$ cat config.mk
export PLATFORM = ihp-sg13g2
export DESIGN_NAME = op_amp_with_frac_core
export DESIGN_NICKNAME = d
export VERILOG_FILES = /design/src/rtl/op_amp_pkg.sv /design/src/rtl/clk_div_tick.sv /design/src/rtl/op_amp_with_frac_core.sv
export SDC_FILE = /design/constraint.sdc
export NUM_CORES = 1
export LEC_CHECK = 0
export BUFFER_PORTS_ARGS = -buffer_cell sg13g2_buf_2
export CORE_ASPECT_RATIO = 1.5
export CORE_MARGIN = 24
export CORE_UTILIZATION = 40
export DETAILED_ROUTE_END_ITERATION = 10
export HOLD_SLACK_MARGIN = 0.08
export SKIP_LAST_GASP = 1
export SYNTH_ARGS = -nofsm -noshare
export SYNTH_HDL_FRONTEND = slang
export SYNTH_SLANG_ARGS = --single-unit
export TNS_END_PERCENT = 30
$ cat constraint.sdc
create_clock -name clk -period 5.06 [get_ports clk]
set_input_delay 1.012 -clock clk [delete_from_list [all_inputs] [get_ports clk]]
set_output_delay 1.012 -clock clk [all_outputs]
set_load 0.02 [all_outputs]
$ cat src/rtl/op_amp_pkg.sv
// ----------------------------------------------------------------------------
// op_amp_pkg
// Shared constants for the fractional-gain op-amp model.
//   DEF_CLK_DIV_HALF : system clocks per half period of the 100 kHz sample clock
//   DEF_FRAC_W       : fractional bits of the gain and of the filter state
//   DEF_GAIN         : UQ8.8 closed-loop gain (1 + Rf/Rg), 1.5 by default
//   DEF_ALPHA_SHIFT  : settling filter coefficient, alpha = 2^-DEF_ALPHA_SHIFT
//   STATE_W          : filter state width at the default FRAC_W (UQ16.FRAC_W)
//   PROD_W           : width of the raw amplitude * gain product
// ----------------------------------------------------------------------------
package op_amp_pkg;
   localparam int unsigned DEF_CLK_DIV_HALF = 500;
   localparam int unsigned DEF_FRAC_W       = 8;
   localparam logic [15:0] DEF_GAIN         = 16'h0180;
   localparam int unsigned DEF_ALPHA_SHIFT  = 4;
   localparam int unsigned STATE_W          = 16 + DEF_FRAC_W;
   localparam int unsigned PROD_W           = 32;
endpackage

$ cat src/rtl/clk_div_tick.sv
// ----------------------------------------------------------------------------
// clk_div_tick
// Divides the system clock down to a registered 50 % duty sample clock and
// produces a one-cycle strobe coincident with each of its rising edges.
//   clk     : system clock
//   rst     : asynchronous, active-high reset
//   clk_out : divided clock, period 2*CLK_DIV_HALF system clocks, low after reset
//   tick    : high for the system cycle whose edge raises clk_out
// ----------------------------------------------------------------------------
module clk_div_tick
   import op_amp_pkg::*;
#(
   parameter int unsigned CLK_DIV_HALF = DEF_CLK_DIV_HALF
) (
   input  logic clk,
   input  logic rst,
   output logic clk_out,
   output logic tick
);

   localparam int unsigned     CNT_W    = (CLK_DIV_HALF > 1) ? $clog2(CLK_DIV_HALF) : 1;
   localparam logic [CNT_W-1:0] CNT_LAST = CNT_W'(CLK_DIV_HALF - 1);

   logic [CNT_W-1:0] count_d, count_q;
   logic             clk_d, clk_q;
   logic             at_last;

   always_comb begin
      at_last = (count_q == CNT_LAST);
      count_d = at_last ? '0 : count_q + CNT_W'(1);
      clk_d   = at_last ? ~clk_q : clk_q;
      // Only the low-to-high wrap is a sample point.
      tick    = at_last && !clk_q;
   end

   always_ff @(posedge clk or posedge rst) begin
      if (rst) begin
         count_q <= '0;
         clk_q   <= 1'b0;
      end else begin
         count_q <= count_d;
         clk_q   <= clk_d;
      end
   end

   assign clk_out = clk_q;

endmodule

$ cat src/rtl/op_amp_with_frac_core.sv
// ----------------------------------------------------------------------------
// op_amp_with_frac_core
// Behavioural non-inverting op-amp stage: samples the input amplitude at the
// derived 100 kHz rate, applies a saturating UQ8.8 gain, models the finite
// bandwidth with a first-order settling filter and reports output power.
//   clk        : 100 MHz system clock
//   reset_n    : asynchronous reset, active-high despite the name
//   non_inv    : unsigned amplitude at the non-inverting input
//   square_out : unsigned square of the settled output amplitude
//   clk_100k   : registered 50 % duty sample clock
// ----------------------------------------------------------------------------
module op_amp_with_frac_core
   import op_amp_pkg::*;
#(
   parameter int unsigned CLK_DIV_HALF = DEF_CLK_DIV_HALF,
   parameter int unsigned FRAC_W       = DEF_FRAC_W,
   parameter logic [15:0] GAIN         = DEF_GAIN,
   parameter int unsigned ALPHA_SHIFT  = DEF_ALPHA_SHIFT
) (
   input  logic        clk,
   input  logic        reset_n,
   input  logic [15:0] non_inv,
   output logic [31:0] square_out,
   output logic        clk_100k
);

   // Filter state width tracks FRAC_W; equals STATE_W at the defaults.
   localparam int unsigned Y_W = 16 + FRAC_W;

   // Clamp the integer part of the gained amplitude to the 16-bit output range.
   function automatic logic [15:0] sat_u16(input logic [PROD_W-1:0] v);
      if (v > PROD_W'(65535)) begin
         return 16'hFFFF;
      end
      return v[15:0];
   endfunction

   // One settling step toward the target. Near the target the state snaps to
   // it, otherwise the shift of a small error would stall short of it forever.
   // The step never exceeds the error, so the approach cannot overshoot.
   function automatic logic [Y_W-1:0] filter_step(input logic [Y_W-1:0] y,
                                                   input logic [15:0]  tgt);
      logic        [Y_W-1:0] tgt_fx;
      logic signed [Y_W:0]   d;
      logic signed [Y_W:0]   mag;
      logic signed [Y_W:0]   step;
      logic signed [Y_W:0]   sum;
      tgt_fx = {tgt, {FRAC_W{1'b0}}};
      d      = $signed({1'b0, tgt_fx}) - $signed({1'b0, y});
      mag    = (d < 0) ? -d : d;
      if (mag < $signed((Y_W + 1)'(1) <<< ALPHA_SHIFT)) begin
         return tgt_fx;
      end
      step = d >>> ALPHA_SHIFT;
      sum  = $signed({1'b0, y}) + step;
      return sum[Y_W-1:0];
   endfunction

   logic              tick;
   logic [PROD_W-1:0] prod;
   logic [15:0]       target;
   logic [15:0]       vout;
   logic [Y_W-1:0]    y_d, y_q;
   logic [31:0]       square_d, square_q;

   clk_div_tick #(
      .CLK_DIV_HALF(CLK_DIV_HALF)
   ) u_clk_div_tick (
      .clk    (clk),
      .rst    (reset_n),
      .clk_out(clk_100k),
      .tick   (tick)
   );

   always_comb begin
      prod     = PROD_W'(non_inv) * PROD_W'(GAIN);
      target   = sat_u16(prod >> FRAC_W);
      y_d      = tick ? filter_step(y_q, target) : y_q;
      vout     = y_q[Y_W-1:FRAC_W];
      // Squared every cycle from the held state, so it follows each update
      // by one clock and holds between ticks.
      square_d = 32'(vout) * 32'(vout);
   end

   always_ff @(posedge clk or posedge reset_n) begin
      if (reset_n) begin
         y_q      <= '0;
         square_q <= '0;
      end else begin
         y_q      <= y_d;
         square_q <= square_d;
      end
   end

   assign square_out = square_q;

endmodule

$ cat ihp-sg13g2_excerpts/config.mk
# Some lines of ihp-sg13g2/config.mk
# The design's config.mk overrides what is set with ?=.
export DONT_USE_CELLS += \
sg13g2_lgcp_1 \
sg13g2_sighold \
sg13g2_slgcp_1 \
sg13g2_dfrbp_2
export IO_PLACER_V ?= Metal2
export IO_PLACER_H ?= Metal3
export MIN_ROUTING_LAYER    ?= Metal2
export MAX_ROUTING_LAYER    ?= Metal5
$ cat ihp-sg13g2_excerpts/tech.lef
# Some lines of ihp-sg13g2/lef/sg13g2_tech.lef
LAYER Metal2
  TYPE ROUTING ;
  DIRECTION VERTICAL ;
  PITCH 0.48 ;
  WIDTH 0.20 ;
END Metal2
LAYER Metal3
  TYPE ROUTING ;
  DIRECTION HORIZONTAL ;
  PITCH 0.42 ;
  WIDTH 0.20 ;
END Metal3
LAYER Metal4
  TYPE ROUTING ;
  DIRECTION VERTICAL ;
  PITCH 0.48 ;
  WIDTH 0.20 ;
END Metal4
LAYER Metal5
  TYPE ROUTING ;
  DIRECTION HORIZONTAL ;
  PITCH 0.42 ;
  WIDTH 0.20 ;
END Metal5
# Some lines of ihp-sg13g2/lef/sg13g2_stdcell.lef
SITE CoreSite
  CLASS CORE ;
  SIZE 0.48 BY 3.78 ;
END CoreSite
$ cat ihp-sg13g2_excerpts/setRC.tcl
# Some lines of ihp-sg13g2/setRC.tcl
# Resistance in kohm and capacitance in pF, per um of wire. Final timing uses extracted values instead.
set_layer_rc -layer Metal2 -resistance 2.53519E-03 -capacitance 1.69121E-04
set_layer_rc -layer Metal3 -resistance 1.54329E-03 -capacitance 1.82832E-04
set_layer_rc -layer Metal4 -resistance 6.31424E-04 -capacitance 1.66454E-04
set_layer_rc -layer Metal5 -resistance 6.84051E-04 -capacitance 8.57431E-05
set_wire_rc -signal -resistance 2.07259E-03 -capacitance 1.73072E-04
set_wire_rc -clock -resistance 2.48603E-03 -capacitance 1.44812E-04
$ cat ihp-sg13g2_excerpts/cells.lib
/* An excerpt, not the whole library; the values are those that the flow read. Cells: for some kinds
   of gate, the type with the most instances after synthesis of the first run. It also covers part
   of the worst setup path after layout of the first run. Delay tables are given for some arcs of
   that path. Where several tables fit an arc's edges, the slowest sets its delay; tables that set
   no delay on this path are left out. Further tables are examples, with their first few index
   points only. Other cells, attributes and tables are omitted. */
/* ihp-sg13g2/lib/sg13g2_stdcell_typ_1p20V_25C.lib */
library (sg13g2_stdcell_typ_1p20V_25C) {
  delay_model : table_lookup;
  capacitive_load_unit (1,pf);
  leakage_power_unit : "1pW";
  time_unit : "1ns";
  voltage_unit : "1V";
  input_threshold_pct_fall : 50;
  input_threshold_pct_rise : 50;
  nom_temperature : 25;
  nom_voltage : 1.2;
  output_threshold_pct_fall : 50;
  output_threshold_pct_rise : 50;
  slew_lower_threshold_pct_fall : 20;
  slew_lower_threshold_pct_rise : 20;
  slew_upper_threshold_pct_fall : 80;
  slew_upper_threshold_pct_rise : 80;
  operating_conditions (sg13g2_stdcell_typ_1p20V_25C) {
    process : 1;
    temperature : 25;
    voltage : 1.2;
  }
  power_lut_template (POWER_7x7ds1) {
    variable_1 : input_transition_time;
    variable_2 : total_output_net_capacitance;
  }
  lu_table_template (TIMING_DELAY_7x7ds1) {
    variable_1 : input_net_transition;
    variable_2 : total_output_net_capacitance;
  }
  cell (sg13g2_a221oi_1) {
    area : 14.5152;
    pin (Y) {
      direction : "output";
      function : "!((A1*A2)+(B1*B2)+C1)";
      timing () {
        related_pin : "A2";
        timing_sense : negative_unate;
        timing_type : combinational;
        when : "(A1 * B1 * !B2 * !C1)";
        cell_rise (TIMING_DELAY_7x7ds1) {
          index_1 ("0.0186, 0.0966, 0.174, 0.3294, 0.6408, 1.263, 2.5074");
          index_2 ("0.001, 0.0234, 0.039, 0.0648, 0.108, 0.18, 0.3");
          values ( \
            "0.118621, 0.318279, 0.455509, 0.682144, 1.06126, 1.69295, 2.74547", \
            "0.148888, 0.349803, 0.48724, 0.714417, 1.09371, 1.72585, 2.77782", \
            "0.16945, 0.373222, 0.510878, 0.738071, 1.11769, 1.74922, 2.80309", \
            "0.200227, 0.415539, 0.554807, 0.782205, 1.16219, 1.79458, 2.84683", \
            "0.241427, 0.486626, 0.633852, 0.867223, 1.24912, 1.88153, 2.93511", \
            "0.2868, 0.592015, 0.759565, 1.01333, 1.41199, 2.05194, 3.10514", \
            "0.339234, 0.742133, 0.949066, 1.24206, 1.68704, 2.36914, 3.44898" \
          );
        }
      }
    }
    pin (A1) {
      direction : "input";
      capacitance : 0.00296655;
    }
    pin (A2) {
      direction : "input";
      capacitance : 0.00300247;
    }
    pin (B1) {
      direction : "input";
      capacitance : 0.00292453;
    }
    pin (B2) {
      direction : "input";
      capacitance : 0.00302059;
    }
    pin (C1) {
      direction : "input";
      capacitance : 0.0028559;
    }
  }
  cell (sg13g2_buf_8) {
    area : 23.5872;
    pin (X) {
      direction : "output";
      function : "A";
      timing () {
        related_pin : "A";
        timing_sense : positive_unate;
        timing_type : combinational;
        cell_fall (TIMING_DELAY_7x7ds1) {
          index_1 ("0.0186, 0.0966, 0.174, 0.3294, 0.6408, 1.263, 2.5074");
          index_2 ("0.001, 0.1872, 0.312, 0.5184, 0.864, 1.44, 2.4");
          values ( \
            "0.0630408, 0.128584, 0.164302, 0.222447, 0.319423, 0.480942, 0.749679", \
            "0.100198, 0.166951, 0.202729, 0.260967, 0.357986, 0.519298, 0.787991", \
            "0.124937, 0.193854, 0.229647, 0.287936, 0.384826, 0.546217, 0.814808", \
            "0.160674, 0.234479, 0.270332, 0.328381, 0.425315, 0.58644, 0.855168", \
            "0.209615, 0.292884, 0.329405, 0.386781, 0.483137, 0.643491, 0.912004", \
            "0.270826, 0.368124, 0.405768, 0.465241, 0.5607, 0.720198, 0.98756", \
            "0.347584, 0.465706, 0.509064, 0.569767, 0.666411, 0.82741, 1.09411" \
          );
        }
      }
    }
    pin (A) {
      direction : "input";
      capacitance : 0.00856578;
    }
  }
  cell (sg13g2_nand2_1) {
    area : 7.2576;
    cell_leakage_power : 81.2456;
    pin (Y) {
      direction : "output";
      function : "!(A*B)";
    }
    pin (A) {
      direction : "input";
      capacitance : 0.00288593;
    }
    pin (B) {
      direction : "input";
      capacitance : 0.00297812;
    }
  }
  cell (sg13g2_nor2_1) {
    area : 7.2576;
    cell_leakage_power : 82.9235;
    pin (Y) {
      direction : "output";
      function : "!(A+B)";
    }
    pin (A) {
      direction : "input";
      capacitance : 0.00304068;
    }
    pin (B) {
      direction : "input";
      capacitance : 0.00291906;
    }
  }
  cell (sg13g2_o21ai_1) {
    area : 9.072;
    cell_leakage_power : 126.64;
    pin (Y) {
      direction : "output";
      function : "!((A1+A2)*B1)";
      timing () {
        related_pin : "B1";
        timing_sense : negative_unate;
        timing_type : combinational;
        when : "(!A1 * A2)";
        cell_fall (TIMING_DELAY_7x7ds1) {
          index_1 ("0.0186, 0.0966, 0.174, 0.3294, 0.6408, 1.263, 2.5074");
          index_2 ("0.001, 0.0234, 0.039, 0.0648, 0.108, 0.18, 0.3");
          values ( \
            "0.0305325, 0.125421, 0.189685, 0.295857, 0.473533, 0.769475, 1.2627", \
            "0.0513187, 0.164905, 0.230136, 0.336448, 0.514298, 0.81075, 1.30396", \
            "0.0623565, 0.198658, 0.268314, 0.376429, 0.554242, 0.850408, 1.34397", \
            "0.0764785, 0.250706, 0.332275, 0.450627, 0.633447, 0.929889, 1.42266", \
            "0.0946925, 0.325776, 0.429484, 0.57201, 0.778373, 1.08925, 1.58432", \
            "0.116567, 0.429012, 0.565673, 0.750947, 1.00547, 1.36629, 1.89842", \
            "0.139551, 0.558188, 0.747135, 0.995308, 1.33004, 1.78661, 2.42144" \
          );
        }
      }
      internal_power () {
        related_pin : "B1";
        rise_power (POWER_7x7ds1) {
          index_1 ("0.0186, 0.0966");
          index_2 ("0.001, 0.0234, 0.039");
          values ( \
            "0.00172614, 0.00224959, 0.00224182", \
            "0.00156982, 0.00200902, 0.00204874" \
          );
        }
      }
    }
    pin (A1) {
      direction : "input";
      capacitance : 0.00337155;
    }
    pin (A2) {
      direction : "input";
      capacitance : 0.0033406;
    }
    pin (B1) {
      direction : "input";
      capacitance : 0.00320963;
    }
  }
  cell (sg13g2_xnor2_1) {
    area : 14.5152;
    cell_leakage_power : 194.767;
    pin (Y) {
      direction : "output";
      function : "!(A^B)";
      internal_power () {
        related_pin : "B";
        rise_power (POWER_7x7ds1) {
          index_1 ("0.0186, 0.0966");
          index_2 ("0.001, 0.0234");
          values ( \
            "0.00795466, 0.0079216", \
            "0.00761747, 0.00777512" \
          );
        }
      }
    }
    pin (A) {
      direction : "input";
      capacitance : 0.00562179;
    }
    pin (B) {
      direction : "input";
      capacitance : 0.00508831;
    }
  }
}
Cells and area after synthesis of the first run, for the excerpt's cell types

Instances and area:

| cell             | count | total area (um2) |
|---|---|---|
| nand2_1          | 334   | 2,424.0 |
| o21ai_1          | 317   | 2,875.8 |
| xnor2_1          | 288   | 4,180.4 |
| nor2_1           | 221   | 1,603.9 |
| a221oi_1         | 55    | 798.3 |
| buf_8            | 28    | 660.4 |
| other types (37) | 1,411 | 16,892.1 |
| all cells        | 2,654 | 29,435.1 |

Cell delays on the worst setup path of the routed design of the first run

Extracted parasitics: loads include the wires, and delays are computed at the effective capacitance, not at the whole load.

Path type: input-to-reg
Input arrival: 1.0120 ns

Arc by arc:

| cell           | arc   | transitions | wire delay to the input (ns) | input slew (ns) | load (pF) | cell delay (ns) | arrival at the output (ns) |
|---|---|---|---|---|---|---|---|
| buf_2          | A->X  | fall->fall  | 0.0000                       | 0.0001          | 0.0388    | 0.1019          | 1.1139 |
| or2_1          | A->X  | fall->fall  | 0.0015                       | 0.0714          | 0.0122    | 0.1453          | 1.2608 |
| a221oi_1       | A2->Y | fall->rise  | 0.0001                       | 0.0540          | 0.0113    | 0.2246          | 1.4854 |
| a221oi_1       | A2->Y | rise->fall  | 0.0001                       | 0.2023          | 0.0118    | 0.1750          | 1.6605 |
| buf_8          | A->X  | fall->fall  | 0.0002                       | 0.1419          | 0.0318    | 0.1257          | 1.7864 |
| o21ai_1        | A1->Y | fall->rise  | 0.0009                       | 0.0313          | 0.0154    | 0.1724          | 1.9597 |
| buf_1          | A->X  | rise->rise  | 0.0001                       | 0.2003          | 0.0385    | 0.2174          | 2.1772 |
| buf_1          | A->X  | rise->rise  | 0.0014                       | 0.1627          | 0.0230    | 0.1662          | 2.3448 |
| buf_1          | A->X  | rise->rise  | 0.0004                       | 0.1012          | 0.0321    | 0.1748          | 2.5200 |
| o21ai_1        | B1->Y | rise->fall  | 0.0001                       | 0.1368          | 0.0038    | 0.0727          | 2.5928 |
| nand2b_1       | B->Y  | fall->rise  | 0.0000                       | 0.0538          | 0.0042    | 0.0482          | 2.6410 |
| o21ai_1        | B1->Y | rise->fall  | 0.0000                       | 0.0376          | 0.0071    | 0.0625          | 2.7036 |
| [5 not listed] | -     | -           | -                            | -               | -         | -               | - |
| a221oi_1       | B2->Y | rise->fall  | 0.0000                       | 0.0981          | 0.0161    | 0.1492          | 3.4860 |
| o21ai_1        | A1->Y | fall->rise  | 0.0002                       | 0.1485          | 0.0068    | 0.1512          | 3.6374 |
| nand4_1        | B->Y  | rise->fall  | 0.0001                       | 0.1149          | 0.0132    | 0.2036          | 3.8411 |
| o21ai_1        | B1->Y | fall->rise  | 0.0002                       | 0.1792          | 0.0045    | 0.0822          | 3.9234 |
| and4_2         | B->X  | rise->rise  | 0.0000                       | 0.0834          | 0.0123    | 0.2060          | 4.1295 |
| o21ai_1        | A1->Y | rise->fall  | 0.0002                       | 0.0584          | 0.0091    | 0.0958          | 4.2255 |
| or2_2          | B->X  | fall->fall  | 0.0002                       | 0.0726          | 0.0074    | 0.1490          | 4.3747 |
| a21o_1         | A2->X | fall->fall  | 0.0000                       | 0.0400          | 0.0169    | 0.1548          | 4.5295 |
| or2_2          | B->X  | fall->fall  | 0.0000                       | 0.0682          | 0.0175    | 0.1644          | 4.6940 |
| nor2_2         | B->Y  | fall->rise  | 0.0001                       | 0.0540          | 0.0105    | 0.0718          | 4.7659 |
| or4_1          | C->X  | rise->rise  | 0.0001                       | 0.0686          | 0.0052    | 0.1013          | 4.8673 |
| nand3_1        | A->Y  | rise->fall  | 0.0000                       | 0.0393          | 0.0021    | 0.0577          | 4.9251 |

Data arrival time: 4.9251 ns
Required time: 5.1573 ns
Slack: 0.2322 ns

==> metrics, run 1 <==
status finished with violations; failing checks fanout limit; drt via density 6.793; final setup fails 0; most frequent cells in the layout nand2_1 (334), o21ai_1 (317), xnor2_1 (288); R2R cell count 28; simple-gate share of the synthesized area 29.16%; largest family of logic cells by synthesized area simple AND/OR/NAND/NOR gates; root buf cell buf_16; Avg WL per Cell 24.84 um; crit path DAT 4.93 ns; final hold vios 0; Cell Pwr Density 191.3 mW/mm^2; FF-to-FF End square_out[26]; Longest Clk Path Bufs 2; Worst-Margin Slew 0.5557 ns; n_diodes 0; Fillers 4889; Final Cycle Share 95.41%; XOR/XNOR Fraction of Synth Area 19.38%; post-synthesis mux area share 2.102%; initial antenna violation count 0; CP endpoint y_q[22]; IO Count 51; Leak Pwr 2824 nW; number of I/O port buffers 49; share of cells above drive strength 1 3.617%; DRC marker count from the first detailed-route iteration 1415; Ys Warns 1; post-route core utilization 39.99%; Avg Synthesized Cell Area 11.09 um^2; Slew Limit Fails 0; Rel. slew slack 77.84%; First-pass DRT Iterations 5; Max Cap Viol 0; antenna viol nets, final 0; Tap Cells 0; peak supply drop 9.116 mV; Min-Delay Path Depth 1; num rows 87; Critical Path Fanout Max 8; cell area after placement 0.02817 mm^2; min-delay src u_clk_div_tick.count_q[0]; final net count 2659; Worst R2R Setup Slack 0.56 ns; Metal3 wire len 23900 um; Post-Route WL 65920 um; Worst Setup SP non_inv[10]; Main synth FF type dfrbpq_1; Final min period 4.828 ns; Unique masters post-synth 43; GRT overflow 0; Post-Syn Instances 2654; Final Cell Area 0.02910 mm^2; clk_skew 0.01387 ns; reg-to-reg startpoint y_q[12]; crit start category input port; first-pass GRT wire length 103800 um; Area Overhead vs Synth -1.153%; core area 0.07277 mm^2; global placement routability congestion 0.4850; complex-gate fraction of the synthesized area 25.36%; Setup crit end kind flop; overall global routing resource usage 8.333%; vias in the first global route 16250; Die Y 380.3 um; H-tree depth 4; Metal4 Resource Use GR 0.6016%; most common cell after layout, fill and taps aside nand2_1; Metal4 WL post-DR 6375 um; Clock Sinks 65; Seq cells post-synth 65; die width 269.5 um; hpwl dp 54920 um; CTS tree done; slowest cell delay on critical path 0.22 ns; slowest library cell on the worst path a221oi_1; largest net degree at the start of global routing 17; f_max 207.1 MHz; Seq/Total Area, Yosys 10.82%; max-fanout violation count 1; GRT busiest layer Metal2; CP Class input port to flop; Synth Cell Area 0.02944 mm^2; worst hold path class flop to flop; synthesized net count 2672; Metal3 GRT Util 10.65%; Layout Cells excl Fill 2654; Clock Latency Late Sink 0.23 ns; critical path required time 5.16 ns; Metal2 usage 23.56%; Post-Place Cells 2614; Metal2 wire length 35590 um; number of buffers created by CTS 17; most used cell, CP o21ai_1; Starting Density 40.45%; Residual DRC 0; die footprint 0.1025 mm^2; Vias 18030; WHS 0.2677 ns; CTS clk-pin slew, worst paths 0.03 ns
[stage by stage]
stage               total power, W  TNS [ns]  setup slack (ns)
finish                    0.005566         0            0.2322
global route              0.006088   -0.1415          -0.04599
CTS                       0.005633         0            0.2778
detailed placement        0.004887         0           0.02831
global placement          0.004791         0            0.1592
floorplan                 0.004037         0            0.4503
[worst min-delay path by stage]
stage	end	slack, ns
floorplan	square_out[0]	0.19
detailed placement	u_clk_div_tick.count_q[0]	0.26
global placement	u_clk_div_tick.count_q[0]	0.26
finish	u_clk_div_tick.count_q[0]	0.27
CTS	u_clk_div_tick.count_q[0]	0.27
global route	u_clk_div_tick.count_q[1]	0.29
[Yosys cell counts (2+ instances only)]
cell type,count,area share [%]
nand2_1,334,8.2
o21ai_1,317,9.8
xnor2_1,288,14
nor2_1,221,5.4
a21oi_1,194,6.0
buf_1,139,3.4
xor2_1,105,5.2
buf_2,97,3.0
a22oi_1,94,3.5
inv_1,93,1.7
a21o_1,75,3.2
nand3_1,72,2.2
dfrbpq_1,65,11
and2_1,62,1.9
nand2b_1,60,1.8
nor3_1,58,1.8
a221oi_1,55,2.7
buf_4,45,2.2
nand4_1,42,1.6
nor2b_1,34,1.0
or2_1,34,1.0
mux2_1,32,2.0
buf_8,28,2.2
nor4_1,27,1.0
nand3b_1,18,0.78
and3_1,15,0.65
or3_1,11,0.47
and4_1,6,0.30
nand2_2,5,0.18
nor2_2,5,0.18
inv_2,4,0.099
a21oi_2,3,0.15
buf_16,3,0.46
or4_1,3,0.15
or2_2,2,0.074
[kinds of logic (layout without fill, tap and decap cells)]
kind of cell / count (synthesis) / count (layout)
buffers and inverters: 409 / 409
flip-flops: 65 / 65
AO/OA/AOI/OAI: 739 / 739
other: 1 / 1
AND/OR/NAND/NOR: 1014 / 1014
XOR/XNOR: 393 / 393
multiplexers: 33 / 33
[layer usage]
layer	part of all wire [%]	vias to the layer above
Metal1	-	8996
Metal4	9.7	9
Metal5	0.089	-
Metal3	36	852
Metal2	54	8172
[power by group]
part | internal (W) | switching (W)
registers | 0.000944 | 0.0000166
logic | 0.00152 | 0.00236
clock network | 0.000493 | 0.000225
total | 0.00296 | 0.00261
[timing repair]
action,CTS,global route
gates resized for setup,0,1
endpoints found under the setup margin,0,23
setup buffers,0,8
hold buffers,0,0
hold endpoints to repair,0,0
[layout make-up]
cell class / count / area (um^2) / share of cell area, %
tie cells: 1 / 7.258 / 0.02494
clock buffers: 17 / 771.1 / 2.650
clock inverters: 15 / 81.65 / 0.2806
inverters: 97 / 535.2 / 1.839
flip-flops and latches: 65 / 3184 / 10.94
multi-input cells: 2179 / 22380 / 76.90
repair buffers: 280 / 2143 / 7.364
[state kept, by name (all words and copies together) (netlist names)]
name and cells:
u_clk_div_tick.clk_out 1, y_q 24, u_clk_div_tick.count_q 9, square_out 31
[worst max-delay path: cells and delay by family]
family / cells / cell delay [ns]
AND/OR/NAND/NOR: 10 / 1.20
XOR/XNOR: 1 / 0.22
AO/OA/AOI/OAI: 12 / 1.56
buffers and inverters: 6 / 0.91
No activity file was read; power rests on OpenSTA's default activity.
==> inputs of run 2 (changes only) <==
- ABC_AREA: not set -> 1
==> run 2 against run 1 <==
Net effect:
- the run still ends with fanout limit unresolved
- non-clock buffer count is 167 lower
- register-to-register slack better by 0.33 ns
- final cell count is 21% lower
- via count is 31% lower
- wire length is 31% lower
- core utilization is 1.3 points higher
- final area is 21% lower
- die area is 20% lower
- sequential share of layout area is 2.9 points higher
- flip-flop and latch count stayed put
- first-iteration DRC count is 51% lower
- area after synthesis is 24% lower
==> metrics, run 2 <==
Setup crit end kind flop; Max Cap Viol 0 (unchanged); num rows 76 (-13%); Die Y 338.3 um (-11%); Synth Cell Area 0.02247 mm^2 (-24%); TNS Setup 0 ns (unchanged); Starting Density 40.44% (about the same); antenna viol nets, final 0 (unchanged); most frequent cells in the layout nand2_1 (296), inv_1 (249), nor2_1 (225); CTS tree done; pre-CTS WS 0.1084 ns (+0.08012 ns); Seq/Total Area, Yosys 14.17% (+3.4 points); reg-to-reg startpoint y_q[22]; most used cell, CP nand2_2; worst hold path class flop to flop; Worst-Margin Slew 0.4311 ns (-0.1245 ns); Unique masters post-synth 36 (-16%); Ys Warns 1 (unchanged); Worst Hold Path EP u_clk_div_tick.count_q[0]; most common cell after layout, fill and taps aside nand2_1; n_diodes 0 (unchanged); Tap Cells 0 (unchanged); Critical Path Fanout Max 8 (unchanged); synthesized net count 2068 (-23%); global placement routability congestion 0.5426 (+12%); Post-Route WL 45710 um (-31%); Clock Latency Late Sink 0.22 ns (about the same); FF-to-FF End square_out[30]; Metal3 wire len 16290 um (-32%); Clock Sinks 65 (unchanged); GRT overflow 0 (unchanged); f_max 214.4 MHz (+3.5%); status finished with violations; slowest cell delay on critical path 0.17 ns (-0.05 ns); Synth top area share 14.47% (+0.27 points); die width 241.5 um (-10%); Vias 12370 (-31%); most frequent cell after synthesis nand2_1; drt via density 5.876 (-14%); Post-Syn Instances 2050 (-23%); number of I/O port buffers 49 (unchanged); Rel. slew slack 82.81% (+5.0 points); number of buffers created by CTS 17 (unchanged); failing checks fanout limit; Worst R2R Setup Slack 0.89 ns (+0.33 ns); leading area contributor after synthesis xnor2_1; top post-synthesis cells by count nand2_1 (296), inv_1 (234), nor2_1 (225); max-fanout violation count 1 (unchanged); root buf cell buf_16; first-pass GRT wire length 72780 um (-30%); Seq cells post-synth 65 (unchanged); overall global routing resource usage 7.508% (-0.83 points); Area Overhead vs Synth 2.188%; CTS clk-pin slew, worst paths 0.02 ns (about the same); First-pass DRT Iterations 4 (-1); Final min period 4.663 ns (-0.1644 ns); crit start category input port; crit path DAT 4.76 ns (-0.17 ns); vias in the first global route 11760 (-28%); Min-Delay Path Depth 1 (unchanged); Final Cycle Share 92.16% (-3.2 points); Metal2 wire length 24930 um (-30%); Slew Limit Fails 0 (unchanged); share of cells above drive strength 1 9.454% (+5.8 points); worst setup margin 0.3965 ns (+0.1644 ns); Residual DRC 0 (unchanged); Avg WL per Cell 21.72 um (-13%); Main synth FF type dfrbpq_1; Metal4 WL post-DR 4453 um (-30%); WHS 0.2822 ns (+0.01454 ns); largest net degree at the start of global routing 17 (unchanged); die footprint 0.08171 mm^2 (-20%); H-tree depth 4 (unchanged); max reg flops 31 (unchanged); DRC marker count from the first detailed-route iteration 688 (-51%); slowest library cell on the worst path buf_1; hpwl dp 39140 um (-29%); critical path required time 5.16 ns (about the same); IO Count 51 (unchanged); core area 0.05557 mm^2 (-24%); R2R cell count 31 (+11%); final net count 2110 (-21%); final hold vios 0 (unchanged); Longest Clk Path Bufs 2 (unchanged); initial antenna violation count 0 (unchanged); ranking of synthesized cells by area xnor2_1 (14%), dfrbpq_1 (14%), xor2_1 (11%), nand2_1 (9.6%), nor2_1 (7.3%); min-delay src u_clk_div_tick.count_q[0]; final setup fails 0 (unchanged); post-route core utilization 41.32% (+1.3 points); CP Class input port to flop; clk_skew 0.005691 ns (-0.008176 ns); Avg Synthesized Cell Area 10.96 um^2 (-1.2%)
==> run 2: how the worst max path moves through the flow <==
stage          startpoint      end  slack (ns)
2_1_floorplan  non_inv[3]   y_q[8]        0.83
3_3_place_gp   non_inv[4]   y_q[8]        0.23
3_5_place_dp   non_inv[3]   y_q[8]        0.11
4_1_cts        non_inv[3]  y_q[10]        0.36
5_1_grt        non_inv[3]  y_q[10]       -0.01
6_report       non_inv[3]   y_q[8]        0.40
==> run 2: per-stage QoR <==
| step | cells | instance area (um^2) |
|---|---|---|
| after CTS | 2103 | 22950 |
| after global placement | 2071 | 22090 |
| final | 2105 | 22960 |
| after floorplan | 2050 | 22470 |
| after global routing | 2105 | 22960 |
| after detailed placement | 2071 | 22090 |
==> run 2: timing repair <==
item | in CTS | in global routing
resized for setup | 0 | 1
hold endpoints to repair | 0 | 0
setup buffers | 0 | 2
hold buffers | 0 | 0
setup endpoints to repair | 0 | 19
==> run 2: logic make-up after synthesis <==
logic type / synth area share [%]
and+or+nand+nor: 32.90
xor gates and xnor gates: 25.45
AOI/OAI and AO/OA: 15.05
buffers and inverters: 12.39
DFF: 14.17
other: 0.03230
==> run 2: metal layers <==
metal	vias to the layer above	share of wire, %	global-route usage (%)
Metal1	6537	-	-
Metal2	5297	55	20.65
Metal3	524	36	9.774
Metal4	10	9.7	0.9319
Metal5	-	0.074	0
==> run 2: worst max-delay path, delay by kind of cell <==
| kind | cells | cell delay, ns |
|---|---|---|
| xor gates and xnor gates | 1 | 0.15 |
| and+or+nand+nor | 33 | 2.59 |
| buffers and inverters | 7 | 0.66 |
| AOI/OAI and AO/OA | 3 | 0.30 |
==> run 2: cell type report <==
cell class	instances	area, um^2
Multi-Input combinational cell	1635	16500
Inverter	259	1506
Fill cell	3764	32610
Clock inverter	15	81.65
Tie cell	1	7.258
Timing Repair Buffer	113	916.3
Clock buffer	17	771.1
Sequential cell	65	3184
Power of run 2 is not shown: default switching activity piles up to over one toggle a cycle in this logic, so the estimate is an artifact.
==> inputs of run 3 (changes only) <==
- CAP_MARGIN: not set -> 0
- CTS_BUF_LIST: not set -> sg13g2_buf_8
==> run 3 against run 2 <==
Net effect:
- the flow still finishes with violations (fanout limit)
- hold slack better by 0.0020 ns
- clock skew up 0.0023 ns
- wire length unchanged
- first-iteration DRC count up 4.9%
- clock-buffer cell count unchanged
- flip-flop and latch count unchanged
- critical path depth down 2
- die area unchanged
- non-clock buffer count unchanged
- critical endpoint unchanged
- highest routed layer unchanged
==> metrics, run 3 (synthesized netlist as in run 2, its figures left out) <==
final setup fails 0 (unchanged); Clock Latency Late Sink 0.24 ns (+0.02 ns); Metal3 wire len 16320 um (+0.16%); vias in the first global route 11750 (-0.12%); TNS Setup 0 ns (unchanged); Max Used Layer Metal5; die width 241.5 um (unchanged); first-pass GRT wire length 72680 um (-0.14%); pre-CTS WS 0.1084 ns (unchanged); most used cell, CP nand2_2; Longest Clk Path Bufs 2 (unchanged); failing checks fanout limit; First-pass DRT Iterations 4 (unchanged); overall global routing resource usage 7.506% (about the same); hpwl dp 39140 um (unchanged); Top delay family on crit path simple AND/OR/NAND/NOR gates; Setup crit end kind flop; final hold vios 0 (unchanged); Tap Cells 0 (unchanged); GRT overflow 0 (unchanged); Slew Limit Fails 0 (unchanged); global placement routability congestion 0.5426 (unchanged); crit path DAT 4.77 ns (about the same); num rows 76 (unchanged); Final min period 4.653 ns (-0.01094 ns); f_max 214.9 MHz (+0.24%); RSZ-0062 raised after global routing no; Worst-Margin Slew 0.4061 ns (-0.02503 ns); largest net degree at the start of global routing 17 (unchanged); Metal4 WL post-DR 4627 um (+3.9%); Rel. slew slack 83.80% (+1.0 points); # hold bufs at CTS 0 (unchanged); Residual DRC 0 (unchanged); Die Y 338.3 um (unchanged); WP buf/inv 7 (unchanged); clk_skew 0.007969 ns (+0.002278 ns); Final Cycle Share 91.95% (-0.22 points); share of cells above drive strength 1 9.454% (unchanged); Vias 12350 (-0.11%); Post-Route WL 45710 um (unchanged); combined area of the multi-input logic cells 0.01650 mm^2 (unchanged); most common cell after layout, fill and taps aside nand2_1; CTS tree done; worst hold path class flop to flop; post-route core utilization 40.66% (-0.67 points); IO Count 51 (unchanged); drt via density 5.869 (-0.11%); Area Overhead vs Synth 0.5409%; most frequent cells in the layout nand2_1 (296), inv_1 (249), nor2_1 (225); worst setup margin 0.4075 ns (+0.01094 ns); number of I/O port buffers 49 (unchanged); root buf cell buf_8; Metal2 wire length 24740 um (-0.77%); critical path required time 5.17 ns (about the same); CTS clk-pin slew, worst paths 0.03 ns (about the same); status finished with violations; max reg flops 31 (unchanged); number of buffers created by CTS 17 (unchanged); antenna viol nets, final 0 (unchanged); die footprint 0.08171 mm^2 (unchanged); slowest library cell on the worst path buf_1; crit start category input port; CP Class input port to flop; Avg WL per Cell 21.72 um (unchanged); slowest cell delay on critical path 0.17 ns (about the same); storage element area 0.003184 mm^2 (unchanged); WHS 0.2842 ns (+0.001979 ns); max-fanout violation count 1 (unchanged); DRC marker count from the first detailed-route iteration 722 (+4.9%); final net count 2110 (unchanged); Fillers 3788 (+0.64%); core area 0.05557 mm^2 (unchanged); H-tree depth 4 (unchanged); Max Cap Viol 0 (unchanged); Starting Density 40.44% (unchanged); Clock Sinks 65 (unchanged); n_diodes 0 (unchanged); initial antenna violation count 0 (unchanged); Critical Path Fanout Max 8 (unchanged)
[run 3: path summary, 6_finish.rpt]
| kind | from | endpoint | slack [ns] | cells past startpoint |
|---|---|---|---|---|
| worst max register to register | y_q[22] | square_out[30] | 0.86 | 31 |
| min in group asynchronous | reset_n | square_out[7] | 1.00 | 2 |
| worst min register to register | u_clk_div_tick.count_q[0] | u_clk_div_tick.count_q[0] | 0.28 | 1 |
| worst max-delay path | non_inv[3] | y_q[8] | 0.41 | 42 |
| worst min-delay path | u_clk_div_tick.count_q[0] | u_clk_div_tick.count_q[0] | 0.28 | 1 |
| max in group asynchronous | reset_n | y_q[18] | 3.09 | 6 |
[run 3: worst register-to-register path: cells and delay by family (launching register included)]
family                 cells  stage delay [ns]
AO/OA/AOI/OAI              3             0.43
buffers and inverters      4             0.54
XOR/XNOR                  10             1.49
AND/OR/NAND/NOR           14             1.32
flip-flops                 1             0.31
[run 3: area by class of cell]
| class | count | share of cell area, % |
|---|---|---|
| Multi-Input combinational cell | 1635 | 73.02 |
| Timing Repair Buffer | 113 | 4.056 |
| Tie cell | 1 | 0.03212 |
| Inverter | 259 | 6.666 |
| Clock inverter | 15 | 0.3614 |
| Clock buffer | 17 | 1.775 |
| Sequential cell | 65 | 14.09 |
[run 3: metrics by stage]
step,instances,area (um^2)
6_report,2105,22590
2_1_floorplan,2050,22470
4_1_cts,2103,22580
5_1_grt,2105,22590
3_5_place_dp,2071,22090
3_3_place_gp,2071,22090
[run 3: what timing repair did]
item	in CTS	in global routing
setup buffers	0	2
resized for setup	0	1
setup endpoints to repair	0	15
[run 3: routing by layer]
metal   global-route usage (%)  up-vias
Metal1                       -     6534
Metal2                   20.65     5289
Metal3                   9.845      521
Metal4                  0.8409       10
Metal5                       0        -
Power of run 3 is left out for the same reason.
